### src/rtl/lsu.sv
// rtl/lsu.sv - RV32I load/store unit with misaligned split-access handling.
// One request at a time; unaligned accesses crossing a word take two memory cycles.
module lsu #(
  parameter int DATA_WIDTH = 32,
  parameter int ADDR_WIDTH = 32,
  localparam int MASK_SIZE = DATA_WIDTH / 8
) (
  input  logic                  clk,
  input  logic                  arst_n,
  input  logic                  req_valid,
  output logic                  req_ready,
  input  logic                  req_we,
  input  logic [2:0]            req_funct3,
  input  logic [ADDR_WIDTH-1:0] req_addr,
  input  logic [DATA_WIDTH-1:0] req_wdata,
  output logic                  resp_valid,
  output logic [DATA_WIDTH-1:0] resp_rdata,
  output logic                  resp_err,
  output logic                  resp_split,
  output logic                  mem_write_en,
  output logic [MASK_SIZE-1:0]  mem_mask,
  output logic [ADDR_WIDTH-1:0] mem_addr,
  output logic [DATA_WIDTH-1:0] mem_wdata,
  input  logic [DATA_WIDTH-1:0] mem_rdata
);

  typedef enum logic [1:0] {
    IDLE   = 2'd0,
    FIRST  = 2'd1,
    SECOND = 2'd2,
    RESP   = 2'd3
  } state_t;

  state_t                r_state;
  state_t                w_next;
  logic                  r_we;
  logic [2:0]            r_funct3;
  logic [ADDR_WIDTH-1:0] r_addr;
  logic [DATA_WIDTH-1:0] r_wdata;
  logic [DATA_WIDTH-1:0] r_lo;
  logic [DATA_WIDTH-1:0] r_hi;
  logic                  r_err;

  logic                    w_req_illegal;
  logic                    w_accept;
  logic [1:0]              w_off;
  logic [2:0]              w_size;
  logic                    w_split;
  logic [2*MASK_SIZE-1:0]  w_mask_wide;
  logic [DATA_WIDTH-1:0]   w_wdata_sized;
  logic [2*DATA_WIDTH-1:0] w_store_wide;
  logic [2*DATA_WIDTH-1:0] w_load_wide;
  logic [DATA_WIDTH-1:0]   w_load_result;
  logic [ADDR_WIDTH-1:0]   w_word_addr;

  // Loads reject 011/110/111; stores accept only B/H/W.
  assign w_req_illegal = req_we ? (req_funct3[2] | (req_funct3[1:0] == 2'b11))
                                : ((req_funct3[1:0] == 2'b11) | (req_funct3 == 3'b110));

  assign req_ready = arst_n & (r_state == IDLE);
  assign w_accept  = req_valid & (r_state == IDLE);

  assign w_off       = r_addr[1:0];
  assign w_word_addr = {r_addr[ADDR_WIDTH-1:2], 2'b00};

  always_comb begin
    w_size = 3'd4;
    case (r_funct3[1:0])
      2'b00:   w_size = 3'd1;
      2'b01:   w_size = 3'd2;
      default: w_size = 3'd4;
    endcase
  end

  assign w_split     = ({1'b0, w_off} + w_size) > 3'd4;
  assign w_mask_wide = ((8'd1 << w_size) - 8'd1) << w_off;

  always_comb begin
    w_wdata_sized = r_wdata;
    case (r_funct3[1:0])
      2'b00:   w_wdata_sized = {24'd0, r_wdata[7:0]};
      2'b01:   w_wdata_sized = {16'd0, r_wdata[15:0]};
      default: w_wdata_sized = r_wdata;
    endcase
  end

  assign w_store_wide = {{DATA_WIDTH{1'b0}}, w_wdata_sized} << {w_off, 3'b000};
  assign w_load_wide  = {r_hi, r_lo} >> {w_off, 3'b000};

  always_comb begin
    w_load_result = w_load_wide[DATA_WIDTH-1:0];
    case (r_funct3)
      3'b000:  w_load_result = {{24{w_load_wide[7]}}, w_load_wide[7:0]};
      3'b001:  w_load_result = {{16{w_load_wide[15]}}, w_load_wide[15:0]};
      3'b100:  w_load_result = {24'd0, w_load_wide[7:0]};
      3'b101:  w_load_result = {16'd0, w_load_wide[15:0]};
      default: w_load_result = w_load_wide[DATA_WIDTH-1:0];
    endcase
  end

  always_ff @(posedge clk or negedge arst_n) begin
    if (!arst_n) begin
      r_state  <= IDLE;
      r_we     <= 1'b0;
      r_funct3 <= 3'd0;
      r_addr   <= '0;
      r_wdata  <= '0;
      r_lo     <= '0;
      r_hi     <= '0;
      r_err    <= 1'b0;
    end else begin
      r_state <= w_next;
      if (w_accept) begin
        r_we     <= req_we;
        r_funct3 <= req_funct3;
        r_addr   <= req_addr;
        r_wdata  <= req_wdata;
        r_err    <= w_req_illegal;
        r_lo     <= '0;
        r_hi     <= '0;
      end
      if (r_state == FIRST && !r_we) r_lo <= mem_rdata;
      if (r_state == SECOND && !r_we) r_hi <= mem_rdata;
    end
  end

  always_comb begin
    w_next       = r_state;
    mem_write_en = 1'b0;
    mem_mask     = '0;
    mem_addr     = '0;
    mem_wdata    = '0;
    resp_valid   = 1'b0;
    resp_rdata   = '0;
    resp_err     = 1'b0;
    resp_split   = 1'b0;
    case (r_state)
      IDLE: begin
        if (w_accept) w_next = w_req_illegal ? RESP : FIRST;
      end
      FIRST: begin
        mem_addr     = w_word_addr;
        mem_write_en = r_we;
        mem_mask     = w_mask_wide[MASK_SIZE-1:0];
        mem_wdata    = r_we ? w_store_wide[DATA_WIDTH-1:0] : '0;
        w_next       = w_split ? SECOND : RESP;
      end
      SECOND: begin
        // Word address increment wraps naturally at the top of the address space.
        mem_addr     = w_word_addr + ADDR_WIDTH'(4);
        mem_write_en = r_we;
        mem_mask     = w_mask_wide[2*MASK_SIZE-1:MASK_SIZE];
        mem_wdata    = r_we ? w_store_wide[2*DATA_WIDTH-1:DATA_WIDTH] : '0;
        w_next       = RESP;
      end
      RESP: begin
        resp_valid = 1'b1;
        resp_err   = r_err;
        resp_split = ~r_err & w_split;
        resp_rdata = (r_we || r_err) ? '0 : w_load_result;
        w_next     = IDLE;
      end
      default: w_next = IDLE;
    endcase
  end

endmodule

### config.mk
export PLATFORM = asap7
export DESIGN_NAME = lsu
export DESIGN_NICKNAME = d
export VERILOG_FILES = /design/src/rtl/lsu.sv
export SDC_FILE = /design/constraint.sdc
export NUM_CORES = 1
export LEC_CHECK = 0
export BUFFER_PORTS_ARGS = -buffer_cell BUFx2_ASAP7_75t_R
export CELL_PAD_IN_SITES_DETAIL_PLACEMENT = 2
export CELL_PAD_IN_SITES_GLOBAL_PLACEMENT = 2
export CORE_AREA = 0.5 0.5 18.5 18.7
export CORNER = TC
export CTS_CLUSTER_SIZE = 24
export DETAILED_ROUTE_END_ITERATION = 16
export DIE_AREA = 0 0 19 19.2
export PLACE_DENSITY_LB_ADDON = 0.08
export SLEW_MARGIN = 10
export SYNTH_ARGS = -nofsm -noshare
export SYNTH_HDL_FRONTEND = slang
export SYNTH_SLANG_ARGS = --single-unit
### constraint.sdc
# times in ps, capacitances in fF
create_clock -name clk -period 561 [get_ports clk]
set_input_delay 112.2 -clock clk [delete_from_list [all_inputs] [get_ports clk]]
set_output_delay 112.2 -clock clk [all_outputs]
set_load 1 [all_outputs]
### asap7_excerpts/config.mk
# Excerpt of asap7/config.mk
# A value set with ?= is a default, which the design's own settings replace.
export DONT_USE_CELLS          = *x1p*_ASAP7* *xp*_ASAP7*
export DONT_USE_CELLS          += SDF* ICG*
export IO_PLACER_H             ?= M4
export IO_PLACER_V             ?= M5
export MIN_ROUTING_LAYER       ?= M2
export MIN_CLK_ROUTING_LAYER   ?= M4
export MAX_ROUTING_LAYER       ?= M7
### asap7_excerpts/tech.lef
# Excerpt of asap7/lef/asap7_tech_1x_201209.lef
LAYER M2
  TYPE ROUTING ;
  DIRECTION HORIZONTAL ;
  WIDTH 0.018 ;
  PITCH 0.045 0.036 ;
END M2
LAYER M3
  TYPE ROUTING ;
  DIRECTION VERTICAL ;
  PITCH 0.036 ;
  WIDTH 0.018 ;
END M3
LAYER M4
  TYPE ROUTING ;
  DIRECTION HORIZONTAL ;
  PITCH 0.048 ;
  WIDTH 0.024 ;
END M4
LAYER M5
  TYPE ROUTING ;
  DIRECTION VERTICAL ;
  PITCH 0.048 ;
  WIDTH 0.024 ;
END M5
LAYER M6
  TYPE ROUTING ;
  DIRECTION HORIZONTAL ;
  PITCH 0.064 ;
  WIDTH 0.032 ;
END M6
LAYER M7
  TYPE ROUTING ;
  DIRECTION VERTICAL ;
  PITCH 0.064 ;
  WIDTH 0.032 ;
  TYPE ROUTING ;
  DIRECTION VERTICAL ;
END M7
# Excerpt of asap7/lef/asap7sc7p5t_28_R_1x_220121a.lef
SITE asap7sc7p5t
  CLASS CORE ;
  SIZE 0.054 BY 0.270 ;
END asap7sc7p5t
### asap7_excerpts/setRC.tcl
# Excerpt of asap7/setRC.tcl
# kohm/um and fF/um, for estimates until the routed wires are extracted.
set_layer_rc -layer M2 -resistance 4.62311E-02 -capacitance 1.84542E-01
set_layer_rc -layer M3 -resistance 3.63251E-02 -capacitance 1.53955E-01
set_layer_rc -layer M4 -resistance 2.03083E-02 -capacitance 1.89434E-01
set_layer_rc -layer M5 -resistance 1.93005E-02 -capacitance 1.71593E-01
set_layer_rc -layer M6 -resistance 1.18619E-02 -capacitance 1.76146E-01
set_layer_rc -layer M7 -resistance 1.25311E-02 -capacitance 1.47030E-01
set_wire_rc -signal -resistance 3.23151E-02 -capacitance 1.73323E-01
set_wire_rc -clock -resistance 5.13971E-02 -capacitance 1.44549E-01
### asap7_excerpts/cells.lib
/* Parts of the Liberty data used for synthesis and timing (excerpt, values as in the source).
   Cells: for some kinds of gate, the type with the most instances after synthesis of run 1. It also
   covers part of the worst setup path after synthesis of run 1. Delay tables are given for some
   arcs of that path. Where several tables fit an arc's edges, the slowest sets its delay; tables
   that set no delay on this path are left out. All files have the units and conditions of the
   first. Everything else is left out. */
/* asap7/lib/NLDM/asap7sc7p5t_AO_RVT_TT_nldm_211120.lib.gz */
library (asap7sc7p5t_AO_RVT_TT_nldm_211120) {
  delay_model : table_lookup;
  capacitive_load_unit (1,ff);
  leakage_power_unit : "1pW";
  time_unit : "1ps";
  voltage_unit : "1V";
  nom_temperature : 25;
  nom_voltage : 0.7;
  operating_conditions (PVT_0P7V_25C) {
    process : 1;
    temperature : 25;
    voltage : 0.7;
  }
  cell (AO21x1_ASAP7_75t_R) {
    area : 0.08748;
    leakage_power () {
      value : 121.333;
    }
    pin (Y) {
      direction : output;
      function : "(A1 * A2) + (B)";
    }
    pin (A1) {
      direction : input;
      capacitance : 0.556025;
    }
    pin (A2) {
      direction : input;
      capacitance : 0.57002;
    }
    pin (B) {
      direction : input;
      capacitance : 0.570737;
    }
  }
}
/* asap7/lib/NLDM/asap7sc7p5t_INVBUF_RVT_TT_nldm_220122.lib.gz */
library (asap7sc7p5t_INVBUF_RVT_TT_nldm_211120) {
  cell (BUFx2_ASAP7_75t_R) {
    area : 0.0729;
    leakage_power () {
      value : 136.426;
    }
    pin (Y) {
      direction : output;
      function : "A";
    }
    pin (A) {
      direction : input;
      capacitance : 0.534279;
    }
  }
  cell (INVx1_ASAP7_75t_R) {
    area : 0.04374;
    leakage_power () {
      value : 51.1588;
    }
    pin (Y) {
      direction : output;
      function : "!A";
    }
    pin (A) {
      direction : input;
      capacitance : 0.619928;
    }
  }
}
/* asap7/lib/NLDM/asap7sc7p5t_OA_RVT_TT_nldm_211120.lib.gz */
library (asap7sc7p5t_OA_RVT_TT_nldm_211120) {
  lu_table_template (delay_template_7x7_x1) {
    variable_1 : input_net_transition;
    variable_2 : total_output_net_capacitance;
  }
  cell (OA211x2_ASAP7_75t_R) {
    area : 0.11664;
    pin (Y) {
      direction : output;
      function : "(A1 * B * C) + (A2 * B * C)";
      timing () {
        related_pin : "B";
        timing_sense : positive_unate;
        timing_type : combinational;
        when : "(A1 * A2 * C)";
        cell_fall (delay_template_7x7_x1) {
          index_1 ("5, 10, 20, 40, 80, 160, 320");
          index_2 ("1.44, 2.88, 5.76, 11.52, 23.04, 46.08, 92.16");
          values ( \
            "35.09, 39.0991, 45.5272, 56.2338, 75.6081, 113.393, 188.486", \
            "36.8354, 40.8781, 47.2683, 57.9714, 77.4708, 115.231, 190.341", \
            "40.1358, 44.159, 50.5925, 61.3056, 80.8182, 118.601, 193.693", \
            "47.7278, 51.6978, 58.1822, 68.9126, 88.4301, 126.244, 201.343", \
            "61.6576, 65.7377, 72.195, 82.9658, 102.491, 140.269, 215.308", \
            "82.877, 87.5061, 94.5731, 105.796, 125.486, 163.275, 238.28", \
            "113.474, 118.779, 126.622, 138.773, 158.961, 196.839, 271.905" \
          );
        }
      }
    }
    pin (A1) {
      direction : input;
      capacitance : 0.488092;
    }
    pin (A2) {
      direction : input;
      capacitance : 0.516908;
    }
    pin (B) {
      direction : input;
      capacitance : 0.393812;
    }
    pin (C) {
      direction : input;
      capacitance : 0.404454;
    }
  }
}
/* asap7/lib/NLDM/asap7sc7p5t_SEQ_RVT_TT_nldm_220123.lib */
library (asap7sc7p5t_SEQ_RVT_TT_nldm_220123) {
  cell (DFFASRHQNx1_ASAP7_75t_R) {
    area : 0.37908;
    leakage_power () {
      value : 288.555;
    }
    pin (QN) {
      direction : output;
      function : "IQN";
    }
    pin (CLK) {
      direction : input;
      capacitance : 0.462899;
    }
    pin (D) {
      direction : input;
      capacitance : 0.561679;
    }
    pin (RESETN) {
      direction : input;
      capacitance : 0.73979;
    }
    pin (SETN) {
      direction : input;
      capacitance : 1.07945;
    }
    ff (IQN,IQNN) {
      clear : "!SETN";
      clocked_on : "CLK";
      next_state : "!D";
      preset : "!RESETN";
    }
  }
}
/* asap7/lib/NLDM/asap7sc7p5t_SIMPLE_RVT_TT_nldm_211120.lib.gz */
library (asap7sc7p5t_SIMPLE_RVT_TT_nldm_211120) {
  lu_table_template (delay_template_7x7_x1) {
    variable_1 : input_net_transition;
    variable_2 : total_output_net_capacitance;
  }
  cell (NOR2x1_ASAP7_75t_R) {
    area : 0.08748;
    leakage_power () {
      value : 82.0628;
    }
    pin (Y) {
      direction : output;
      function : "(!A * !B)";
    }
    pin (A) {
      direction : input;
      capacitance : 1.00136;
    }
    pin (B) {
      direction : input;
      capacitance : 1.01718;
    }
  }
  cell (OR4x2_ASAP7_75t_R) {
    area : 0.11664;
    pin (Y) {
      direction : output;
      function : "(A) + (B) + (C) + (D)";
      timing () {
        related_pin : "C";
        timing_sense : positive_unate;
        timing_type : combinational;
        cell_fall (delay_template_7x7_x1) {
          index_1 ("5, 10, 20, 40, 80, 160, 320");
          index_2 ("1.44, 2.88, 5.76, 11.52, 23.04, 46.08, 92.16");
          values ( \
            "44.7413, 49.4494, 56.8779, 68.85, 89.5231, 127.888, 203.012", \
            "45.8461, 50.5605, 57.9563, 69.9492, 90.625, 128.997, 204.112", \
            "47.8469, 52.5477, 59.9689, 71.9651, 92.6426, 131.021, 206.156", \
            "51.6938, 56.399, 63.8025, 75.8111, 96.4744, 134.856, 209.976", \
            "58.6357, 63.4985, 71.0596, 83.1604, 103.912, 142.257, 217.397", \
            "69.1344, 74.1468, 81.9923, 94.4031, 115.527, 154.261, 229.471", \
            "85.9648, 91.3487, 99.5833, 112.574, 134.022, 172.977, 248.515" \
          );
        }
      }
    }
    pin (A) {
      direction : input;
      capacitance : 0.594252;
    }
    pin (B) {
      direction : input;
      capacitance : 0.551577;
    }
    pin (C) {
      direction : input;
      capacitance : 0.548324;
    }
    pin (D) {
      direction : input;
      capacitance : 0.565738;
    }
  }
}
Cells and area after synthesis of run 1, for the excerpt's cell types
{"cell_type": "DFFASRHQNx1", "n": 127, "area_um2": 48.143}
{"cell_type": "AO21x1", "n": 108, "area_um2": 9.448}
{"cell_type": "INVx1", "n": 94, "area_um2": 4.112}
{"cell_type": "NOR2x1", "n": 93, "area_um2": 8.136}
{"cell_type": "BUFx2", "n": 69, "area_um2": 5.030}
{"cell_type": "OA211x2", "n": 64, "area_um2": 7.465}
{"cell_type": "OR4x2", "n": 3, "area_um2": 0.350}
{"cell_type": "types not in the excerpt (32)", "n": 381, "area_um2": 41.918}
{"cell_type": "total", "n": 939, "area_um2": 124.601}

Cell delays on the worst setup path before layout of run 1
OpenSTA, ideal clock, no wires.
{"block": "synth_path_start", "path_kind": "register to output", "launch_clk_at_ps": 0.0}
{"cell_type": "DFFASRHQNx1", "pins": "CLK->QN", "edge_in_out": "rise->fall", "input_transition_ps": 0.0, "load_cap_fF": 4.85, "arc_delay_ps": 74.7}
{"cell_type": "OR4x2", "pins": "C->Y", "edge_in_out": "fall->fall", "input_transition_ps": 50.6, "load_cap_fF": 3.92, "arc_delay_ps": 61.0}
{"cell_type": "OR3x2", "pins": "B->Y", "edge_in_out": "fall->fall", "input_transition_ps": 26.5, "load_cap_fF": 1.71, "arc_delay_ps": 40.1}
{"cell_type": "BUFx6f", "pins": "A->Y", "edge_in_out": "fall->fall", "input_transition_ps": 15.4, "load_cap_fF": 6.32, "arc_delay_ps": 22.2}
{"cell_type": "OR4x1", "pins": "D->Y", "edge_in_out": "fall->fall", "input_transition_ps": 11.9, "load_cap_fF": 0.39, "arc_delay_ps": 36.2}
{"cell_type": "OA211x2", "pins": "B->Y", "edge_in_out": "fall->fall", "input_transition_ps": 11.7, "load_cap_fF": 1.00, "arc_delay_ps": 36.2}
{"block": "synth_capture", "t_arrival_ps": 270.3, "required_time_ps": 448.8, "setup_slack_ps": 178.5}

==> results of run 1 <==
## registers in the layout (all words and copies together), names as in the netlist
register / flops
r_hi: 24
r_addr: 32
r_we: 1
r_lo: 32
r_err: 1
r_funct3: 3
r_state: 2
r_wdata: 32
## through the flow
stage | std cells | util [%] | power, mW | setup WS (ps)
after floorplan | 1066 | - | 1.46 | 178
after global placement | 1332 | 44.3 | 1.66 | 120
after detailed placement | 1332 | 44.3 | 1.66 | 118
after CTS | 1364 | 45.9 | 1.94 | 22.2
after global routing | 1365 | 46.1 | 2.01 | 1.71
final | 1365 | 46.1 | 1.93 | 24.3
## kinds of logic (layout without fill, tap and decap cells)
kind of cell | count (synthesis) | count (layout) | share of synthesized area [%]
AND/OR/NAND/NOR | 263 | 263 | 19.4
AO/OA/AOI/OAI | 359 | 359 | 32.3
flip-flops | 127 | 127 | 38.6
other | 2 | 129 | 0.0702
buffers and inverters | 182 | 347 | 8.74
XOR/XNOR | 6 | 6 | 0.772
## worst min path at each step
stage          startpoint    endpoint  slack (ps)  depth (start not counted)
6_report           arst_n  r_addr[23]          33                          1
2_1_floorplan    r_hi[16]    r_hi[16]          66                          2
3_5_place_dp     r_hi[16]    r_hi[16]          68                          2
4_1_cts            arst_n  r_addr[23]          33                          1
3_3_place_gp     r_hi[20]    r_hi[20]          67                          2
5_1_grt            arst_n  r_addr[23]          27                          1
## power by group through the flow
stage                     clock network [mW]  logic [mW]  registers, mW
after floorplan                            0       0.901          0.557
after global placement                     0        1.05          0.606
after detailed placement                   0        1.06          0.607
after CTS                              0.273        1.06          0.602
after global routing                   0.282        1.12          0.613
final                                  0.270        1.06          0.602
## routing by layer
metal  GRT usage (%)  up-vias
M1                 -     3801
M2              28.6     6016
M4              3.77      132
M5              2.64        0
M3              23.4      624
M6                 0        0
M7                 0        -
## layout by cell type (no fill, tap or decap), types with 20 or more instances in the layout
master and n:
AO32x1 41, NOR2x1 93, OA21x2 41, DFFASRHQNx1 127
AND3x1 25, TIEHIx1 127, INVx1 93, OR3x1 22
BUFx2 205, AND2x2 20, OA211x2 64, NAND2x1 54
AO21x1 108, AO22x1 52
## cell type report
cell class                 instances  area [um2]  area share [%]
clock buffer                      18        3.44            2.30
tap                              134        3.91            2.62
timing repair buffer             220        16.8            11.3
tie                              129        5.64            3.78
inverter                          95        4.18            2.80
clock inverter                    14        1.75            1.17
sequential                       127        48.1            32.2
multi-input combinational        628        65.5            43.8
## critical path, cell delays in order, from the launching register on
cell and delay, ps:
DFFASRHQNx1 102, BUFx3 46, OR2x2 35, OR3x2 54, OR3x1 40, OA211x2 37, BUFx2 21
==> results.cfg, run 1 <==
[clock_tree]
cts_root_buf = BUFx4
cts.clk_slew.worst_paths_ps = 16
cts_made_buffers = 17
clockBufferDepth = 2
cts_setup_buffers = 0
ctsResizeCount = 0
clk_latency_ps = 85
htree_levels = 4
cts_sinks = 127
cts_tree = built
cts_hold_buf = 0

[place]
place_area_um2 = 144
io_buffers = 205
dp_hpwl_um = 2560
gp_congestion = 0.566

[critical_path]
rrSetupSlack_ps = 147
end_kind = output port
crit_path_start_kind = register
endpoint = mem_addr[23]
reg2reg_from = r_state[0]
crit_required_ps = 449
timing.rr.end = r_lo[29]
cp-startpoint = r_state[1]
r2r_cells = 5
crit_path_max_fanout = 13
arrival_ps = 425
worstSetupPathType = register to output port

[finish]
fill_cells = 2242
drive_gt1_share_pct = 32.7
area_growth_pct = 19.9
nNetsFinal = 1321
diodes = 0
postLayoutCellArea_um2 = 149

[floorplanning]
core.rowCount = 67
core_area_um2 = 324
fp.dieH_um = 19.2
pin_count = 208
die_width_um = 19
initial_core_util_pct = 38.4
dieArea_um2 = 365

[synthesis]
synth.largest_area_cell = DFFASRHQNx1
synth_cells = 939
yosysWarnings = 1
netlist_top_cells_count = 127 x DFFASRHQNx1, 108 x AO21x1, 94 x INVx1
ys_seq_area_share_pct = 38.6
ys_ff_latch = 127
synth_most_common_cell = DFFASRHQNx1
synth_cell_types = 39
synth_area_um2 = 125
ys.flop_type = DFFASRHQNx1
synth_area_leaders = DFFASRHQNx1 39%, AO21x1 7.6%, NOR2x1 6.5%
synth_top_area_share_pct = 38.6
synthArstFlopShare_pct = 100
synth.avg_cell_area_um2 = 0.133

[timing]
fin_crit_sh_pct = 95.7
rsz0062_at_grt = false
min_period_ps = 537
slew_headroom_pct = 35.7
hold_ws_ps = 32.6
tns_ps = 0
max_slew.worst_pin.slew_ps = 206
report.final.setup_viol = 0
hold_viol = 0
slew_violations = 0
finClkSkew_ps = 4.84
fmax_ghz = 1.86

[detailed_routing]
routedWlPerCell_um = 2.65
drt-m2-wl_um = 1490
wl_m3_um = 1710
ant_nets = 0
drc = 0
drt_pass1_iterations = 4
wirelength_um = 3620
top_layer = M5
num_vias = 10600
m4WireLength_um = 328
vias_per_cell = 7.75
drt_iter0_drc = 238

[pwr]
p_leak_nw = 103
power_frac_seq_pct = 31.1
switchingPower_uw = 843
p_sw_share_pct = 43.6
comb_power_share_pct = 54.9
intPower_mw = 1.09
powerDensity_mw_per_mm2 = 13000
peakVddDrop_mv = 3.74
power_frac_clock_pct = 14.0

[global_routing]
gr-total-overflow = 0
track_usage_pct = 11.9
grt_pass1_vias = 9865
grt_max_degree = 123
grt_pass1_wl_um = 5420

[status]
status = finished clean

[min_path]
min_path_type = input pin to asynchronous set/reset pin

[run]
cap_violations = 0
No activity file was read; power rests on OpenSTA's default activity.
==> inputs of run 2 (changes only) <==
==> constraint.sdc (replaced) <==
# times in ps, capacitances in fF
create_clock -name clk -period 561 [get_ports clk]
set_input_delay 28.05 -clock clk [delete_from_list [all_inputs] [get_ports clk]]
set_output_delay 28.05 -clock clk [all_outputs]
set_load 1 [all_outputs]
==> results.cfg, run 2 (synthesized netlist as in run 1, its figures left out) <==
[status]
status = finished, violations left
violations = hold timing

[critical_path]
arrival_ps = 470
timing.rr.end = r_lo[8]
worstSetupPathType = register to output port
r2r_cells = 6
reg2reg_from = r_state[0]
crit_path_start_kind = register
end_kind = output port
crit_path_max_fanout = 18
rrSetupSlack_ps = 81
crit_required_ps = 533

[global_routing]
track_usage_pct = 14.3
grt_max_degree = 138
grt_pass1_wl_um = 6540
gr-total-overflow = 0
grt_pass1_vias = 11700

[finish]
instances_no_fill = 1690
drive_gt1_share_pct = 46.8
seqCellArea_um2 = 48.1
multi_input_area_um2 = 65.5
area_growth_pct = 38.8
mostFrequentLayoutCell = BUFx2
nNetsFinal = 1646
reg.largest.list = r_addr (32), r_lo (32), r_wdata (32)
final_util_pct = 53.3
layout.cells.most_common_list = 536 x BUFx2, 127 x DFFASRHQNx1, 127 x TIEHIx1
fill_cells = 2416
diodes = 0

[clock_tree]
cts_made_buffers = 17
cts_setup_buffers = 0
cts_sinks = 127
cts_tree = built
cts_root_buf = BUFx4
htree_levels = 4
clk_latency_ps = 87
cts.clk_slew.worst_paths_ps = 16
clockBufferDepth = 2

[timing]
hold_ws_ps = -2.03
hold_viol = 1
slew_violations = 0
max_slew.worst_pin.slew_ps = 267
slew_headroom_pct = 16.5
report.final.setup_viol = 0
min_period_ps = 498
finClkSkew_ps = 5.85
setup_slack_ps = 63.2
fmax_ghz = 2.01
tns_ps = 0
rsz0062_at_grt = false
fin_crit_sh_pct = 88.7

[place]
place_ws_ps = 124
dp_hpwl_um = 2510
dp_cells = 1327
gp_congestion = 0.569
io_buffers = 205

[pwr]
powerDensity_mw_per_mm2 = 12500
peakVddDrop_mv = 4.75
p_leak_nw = 125

[detailed_routing]
num_vias = 12500
vias_per_cell = 7.38
drt-m2-wl_um = 1640
wl_m3_um = 2360
drt_iter0_drc = 401
drc = 0
wirelength_um = 4500
m4WireLength_um = 397
routedWlPerCell_um = 2.66
drt_pass1_iterations = 4
ant_nets = 0

[floorplanning]
core.rowCount = 67
die_width_um = 19
pin_count = 208
fp.dieH_um = 19.2
initial_core_util_pct = 38.4
core_area_um2 = 324
dieArea_um2 = 365

[run]
cap_violations = 0

[min_path]
min_path_type = input pin to asynchronous set/reset pin
==> run 2: what timing repair did <==
item / CTS / global route
resized for setup: 0 / 0
hold buffers: 273 / 58
endpoints found under the hold margin: 168 / 62
==> run 2: final cells by class <==
type                            count  share of cell area, %
Tie cell                          129                   3.26
Sequential cell                   127                   27.8
Inverter                           95                   2.42
Multi-Input combinational cell    628                   37.9
Tap cell                          134                   2.26
Clock inverter                      6                  0.270
Clock buffer                       26                   2.90
Timing Repair Buffer              545                   23.2
==> run 2: how the worst max path moves through the flow <==
stage	startpoint	endpoint
2_1_floorplan	r_addr[6]	mem_addr[29]
3_3_place_gp	r_state[0]	r_lo[10]
3_5_place_dp	r_state[0]	r_lo[14]
4_1_cts	r_state[1]	resp_rdata[16]
5_1_grt	r_state[1]	resp_rdata[23]
6_report	r_state[1]	resp_rdata[24]
==> run 2: layer usage <==
metal | part of all wire, % | vias to the layer above | GRT usage [%]
M1 | - | 4451 | -
M2 | 37 | 7029 | 32.2
M3 | 52 | 835 | 30.9
M4 | 8.8 | 150 | 3.50
M5 | 2.2 | 0 | 2.97
M6 | 0 | 0 | 0
M7 | 0 | - | 0
==> run 2: where the power goes <==
group          total [mW]  switching (mW)  internal (mW)
Sequential          0.613           0.176          0.436
Combinational        1.25           0.616          0.629
Clock               0.304           0.117          0.187
Total                2.16           0.910           1.25
==> run 2: critical path, cell delays in order (launching register included) <==
cell and delay [ps]:
DFFASRHQNx1 94, BUFx3 46, NOR2x2 16, AND3x1 77, AND3x1 82, AO32x1 39
BUFx2 22
==> run 2: per-stage QoR <==
stage	hold WS, ps	power [mW]	instance area (um2)
2_1_floorplan	6.89	1.46	130
3_3_place_gp	52.5	1.65	143
3_5_place_dp	52.9	1.66	143
4_1_cts	-37.6	2.10	169
5_1_grt	-5.02	2.23	173
6_report	-2.03	2.16	173
==> inputs of run 3 (changes only) <==
Settings changed: ABC_AREA from default to 1, CORE_AREA 0.5 0.5 18.5 18.7 to 1 1 19.3 19.5, DIE_AREA 0 0 19 19.2 to 0 0 20.3 20.5.
==> results.cfg, run 3 <==
[run]
cap_violations = 0

[critical_path]
arrival_ps = 496
end_kind = output port
r2r_cells = 6
reg2reg_from = r_state[1]
worstSetupPathType = register to output port
crit_path_start_kind = register
timing.rr.end = r_addr[17]
rrSetupSlack_ps = 139
cp-startpoint = r_state[1]
crit_path_max_fanout = 28
crit_required_ps = 533

[timing]
rsz0062_at_grt = false
report.final.setup_viol = 0
fmax_ghz = 1.91
slew_violations = 51
min_period_ps = 524
hold_viol = 0
fin_crit_sh_pct = 93.4
slew_headroom_pct = -15.6
hold_ws_ps = 3.56
tns_ps = 0
finClkSkew_ps = 5.26
max_slew.worst_pin.slew_ps = 370

[pwr]
comb_power_share_pct = 59.3
intPower_mw = 1.13
power_frac_seq_pct = 27.5
powerDensity_mw_per_mm2 = 11900
p_leak_nw = 128
power_frac_clock_pct = 13.2
p_sw_share_pct = 46.2
peakVddDrop_mv = 4.42
switchingPower_uw = 968

[clock_tree]
ctsResizeCount = 0
cts_sinks = 127
cts_tree = built
cts_made_buffers = 17
clk_latency_ps = 86
cts.clk_slew.worst_paths_ps = 16
cts_root_buf = BUFx4
htree_levels = 4
clockBufferDepth = 2

[finish]
mostFrequentLayoutCell = BUFx2
area_growth_pct = 36.9
layout.cells.most_common_list = 523 x BUFx2, 171 x NOR2x1, 129 x AO21x1
nNetsFinal = 1713
reg.largest.list = r_addr (32), r_lo (32), r_wdata (32)
drive_gt1_share_pct = 41.7
diodes = 0
fill_cells = 2531

[detailed_routing]
num_vias = 12500
drc = 0
drt_pass1_iterations = 6
drt_iter0_drc = 256
wirelength_um = 4690
ant_nets = 0
vias_per_cell = 7.09
routedWlPerCell_um = 2.66

[floorplanning]
core_area_um2 = 335
fp.dieH_um = 20.5
pin_count = 208
dieArea_um2 = 416
core.rowCount = 68
die_width_um = 20.3
initial_core_util_pct = 38.5

[synthesis]
ys_ff_latch = 127
synth.avg_cell_area_um2 = 0.128
synthArstFlopShare_pct = 100
netlist_top_cells_count = 171 x NOR2x1, 129 x AO21x1, 127 x DFFASRHQNx1
ys.flop_type = DFFASRHQNx1
synth_most_common_cell = NOR2x1
synth_top_area_share_pct = 37.3
yosysWarnings = 1
synth_area_leaders = DFFASRHQNx1 37%, NOR2x1 12%, AO21x1 8.7%
synth.largest_area_cell = DFFASRHQNx1
ys_seq_area_share_pct = 37.3
synth_cells = 1009
synth_cell_types = 35
synth_area_um2 = 129

[place]
gp_congestion = 0.572
io_buffers = 205
dp_hpwl_um = 2840

[global_routing]
gr-total-overflow = 0
grt_max_degree = 139
grt_pass1_wl_um = 6900
track_usage_pct = 13.4
grt_pass1_vias = 12300

[status]
status = finished, violations left
violations = slew limit

[min_path]
min_path_type = input pin to asynchronous set/reset pin
## run 3: cell count changes after synthesis, moves of 16 or more
cell	change
AO32x1	+25
AOI21x1	+52
AO21x1	+21
NOR2x1	+78
OA211x2	-63
AO22x1	-34
OR3x1	-16
## run 3: cell type report
class	count	area [um2]	area share [%]
timing repair buffer	533	39.2	22.2
inverter	107	4.86	2.75
clock buffer	18	3.57	2.02
clock inverter	14	1.72	0.974
sequential	127	48.1	27.2
tap	136	3.97	2.24
tie	129	5.64	3.19
multi-input combinational	695	69.6	39.4
## run 3: power by group through the flow
stage | Clock, mW | Sequential, mW | Combinational, mW
2_1_floorplan | 0 | 0.536 | 0.928
3_3_place_gp | 0 | 0.577 | 1.05
3_5_place_dp | 0 | 0.578 | 1.06
4_1_cts | 0.277 | 0.573 | 1.21
5_1_grt | 0.288 | 0.585 | 1.30
6_report | 0.277 | 0.576 | 1.24
## run 3: repair_timing
| action | CTS | global route |
|---|---|---|
| endpoints found under the setup margin | 0 | 0 |
| hold endpoints to repair | 162 | 23 |
| hold buffers | 289 | 30 |
| setup buffers | 0 | 0 |
## run 3: critical path, cell delays in order, from the launching register on
cell and delay, ps:
DFFASRHQNx1 108, INVx2 42, NAND2x2 27, INVx3 40, NOR2x2 51, INVx3 54
OA21x2 36, AND2x2 19, BUFx2 18
## run 3: how the worst max path moves through the flow
stage / endpoint / slack, ps / cells past startpoint
6_report: mem_addr[25] / 37 / 8
5_1_grt: mem_addr[25] / 21 / 8
4_1_cts: mem_addr[25] / 40 / 8
3_5_place_dp: mem_addr[25] / 136 / 8
3_3_place_gp: mem_addr[25] / 146 / 8
2_1_floorplan: mem_addr[18] / 289 / 7
## run 3: logic make-up after synthesis
| logic type | after synthesis | synth area share, % |
|---|---|---|
| AO/OA/AOI/OAI | 379 | 31.5 |
| buffers and inverters | 185 | 8.71 |
| flip-flops | 127 | 37.3 |
| other | 2 | 0.0678 |
| AND/OR/NAND/NOR | 316 | 22.5 |
## run 3: per-stage QoR
stage | area [um2] | setup slack, ps | util [%] | instances | power (mW)
2_1_floorplan | 135 | 289 | - | 1136 | 1.46
3_3_place_gp | 148 | 146 | 44.2 | 1408 | 1.63
3_5_place_dp | 148 | 136 | 44.2 | 1408 | 1.64
4_1_cts | 175 | 39.6 | 52.1 | 1729 | 2.06
5_1_grt | 177 | 20.7 | 52.7 | 1759 | 2.17
6_report | 177 | 37.3 | 52.7 | 1759 | 2.10
## run 3: per-layer routing
| layer | vias to the layer above | global-route usage [%] | wire length, um |
|---|---|---|---|
| M1 | 4520 | - | - |
| M2 | 7047 | 28.5 | 1660 |
| M3 | 758 | 29.8 | 2490 |
| M4 | 147 | 3.40 | 397 |
| M5 | 0 | 3.40 | 140 |
| M6 | 0 | 0 | 0 |
| M7 | - | 0 | 0 |
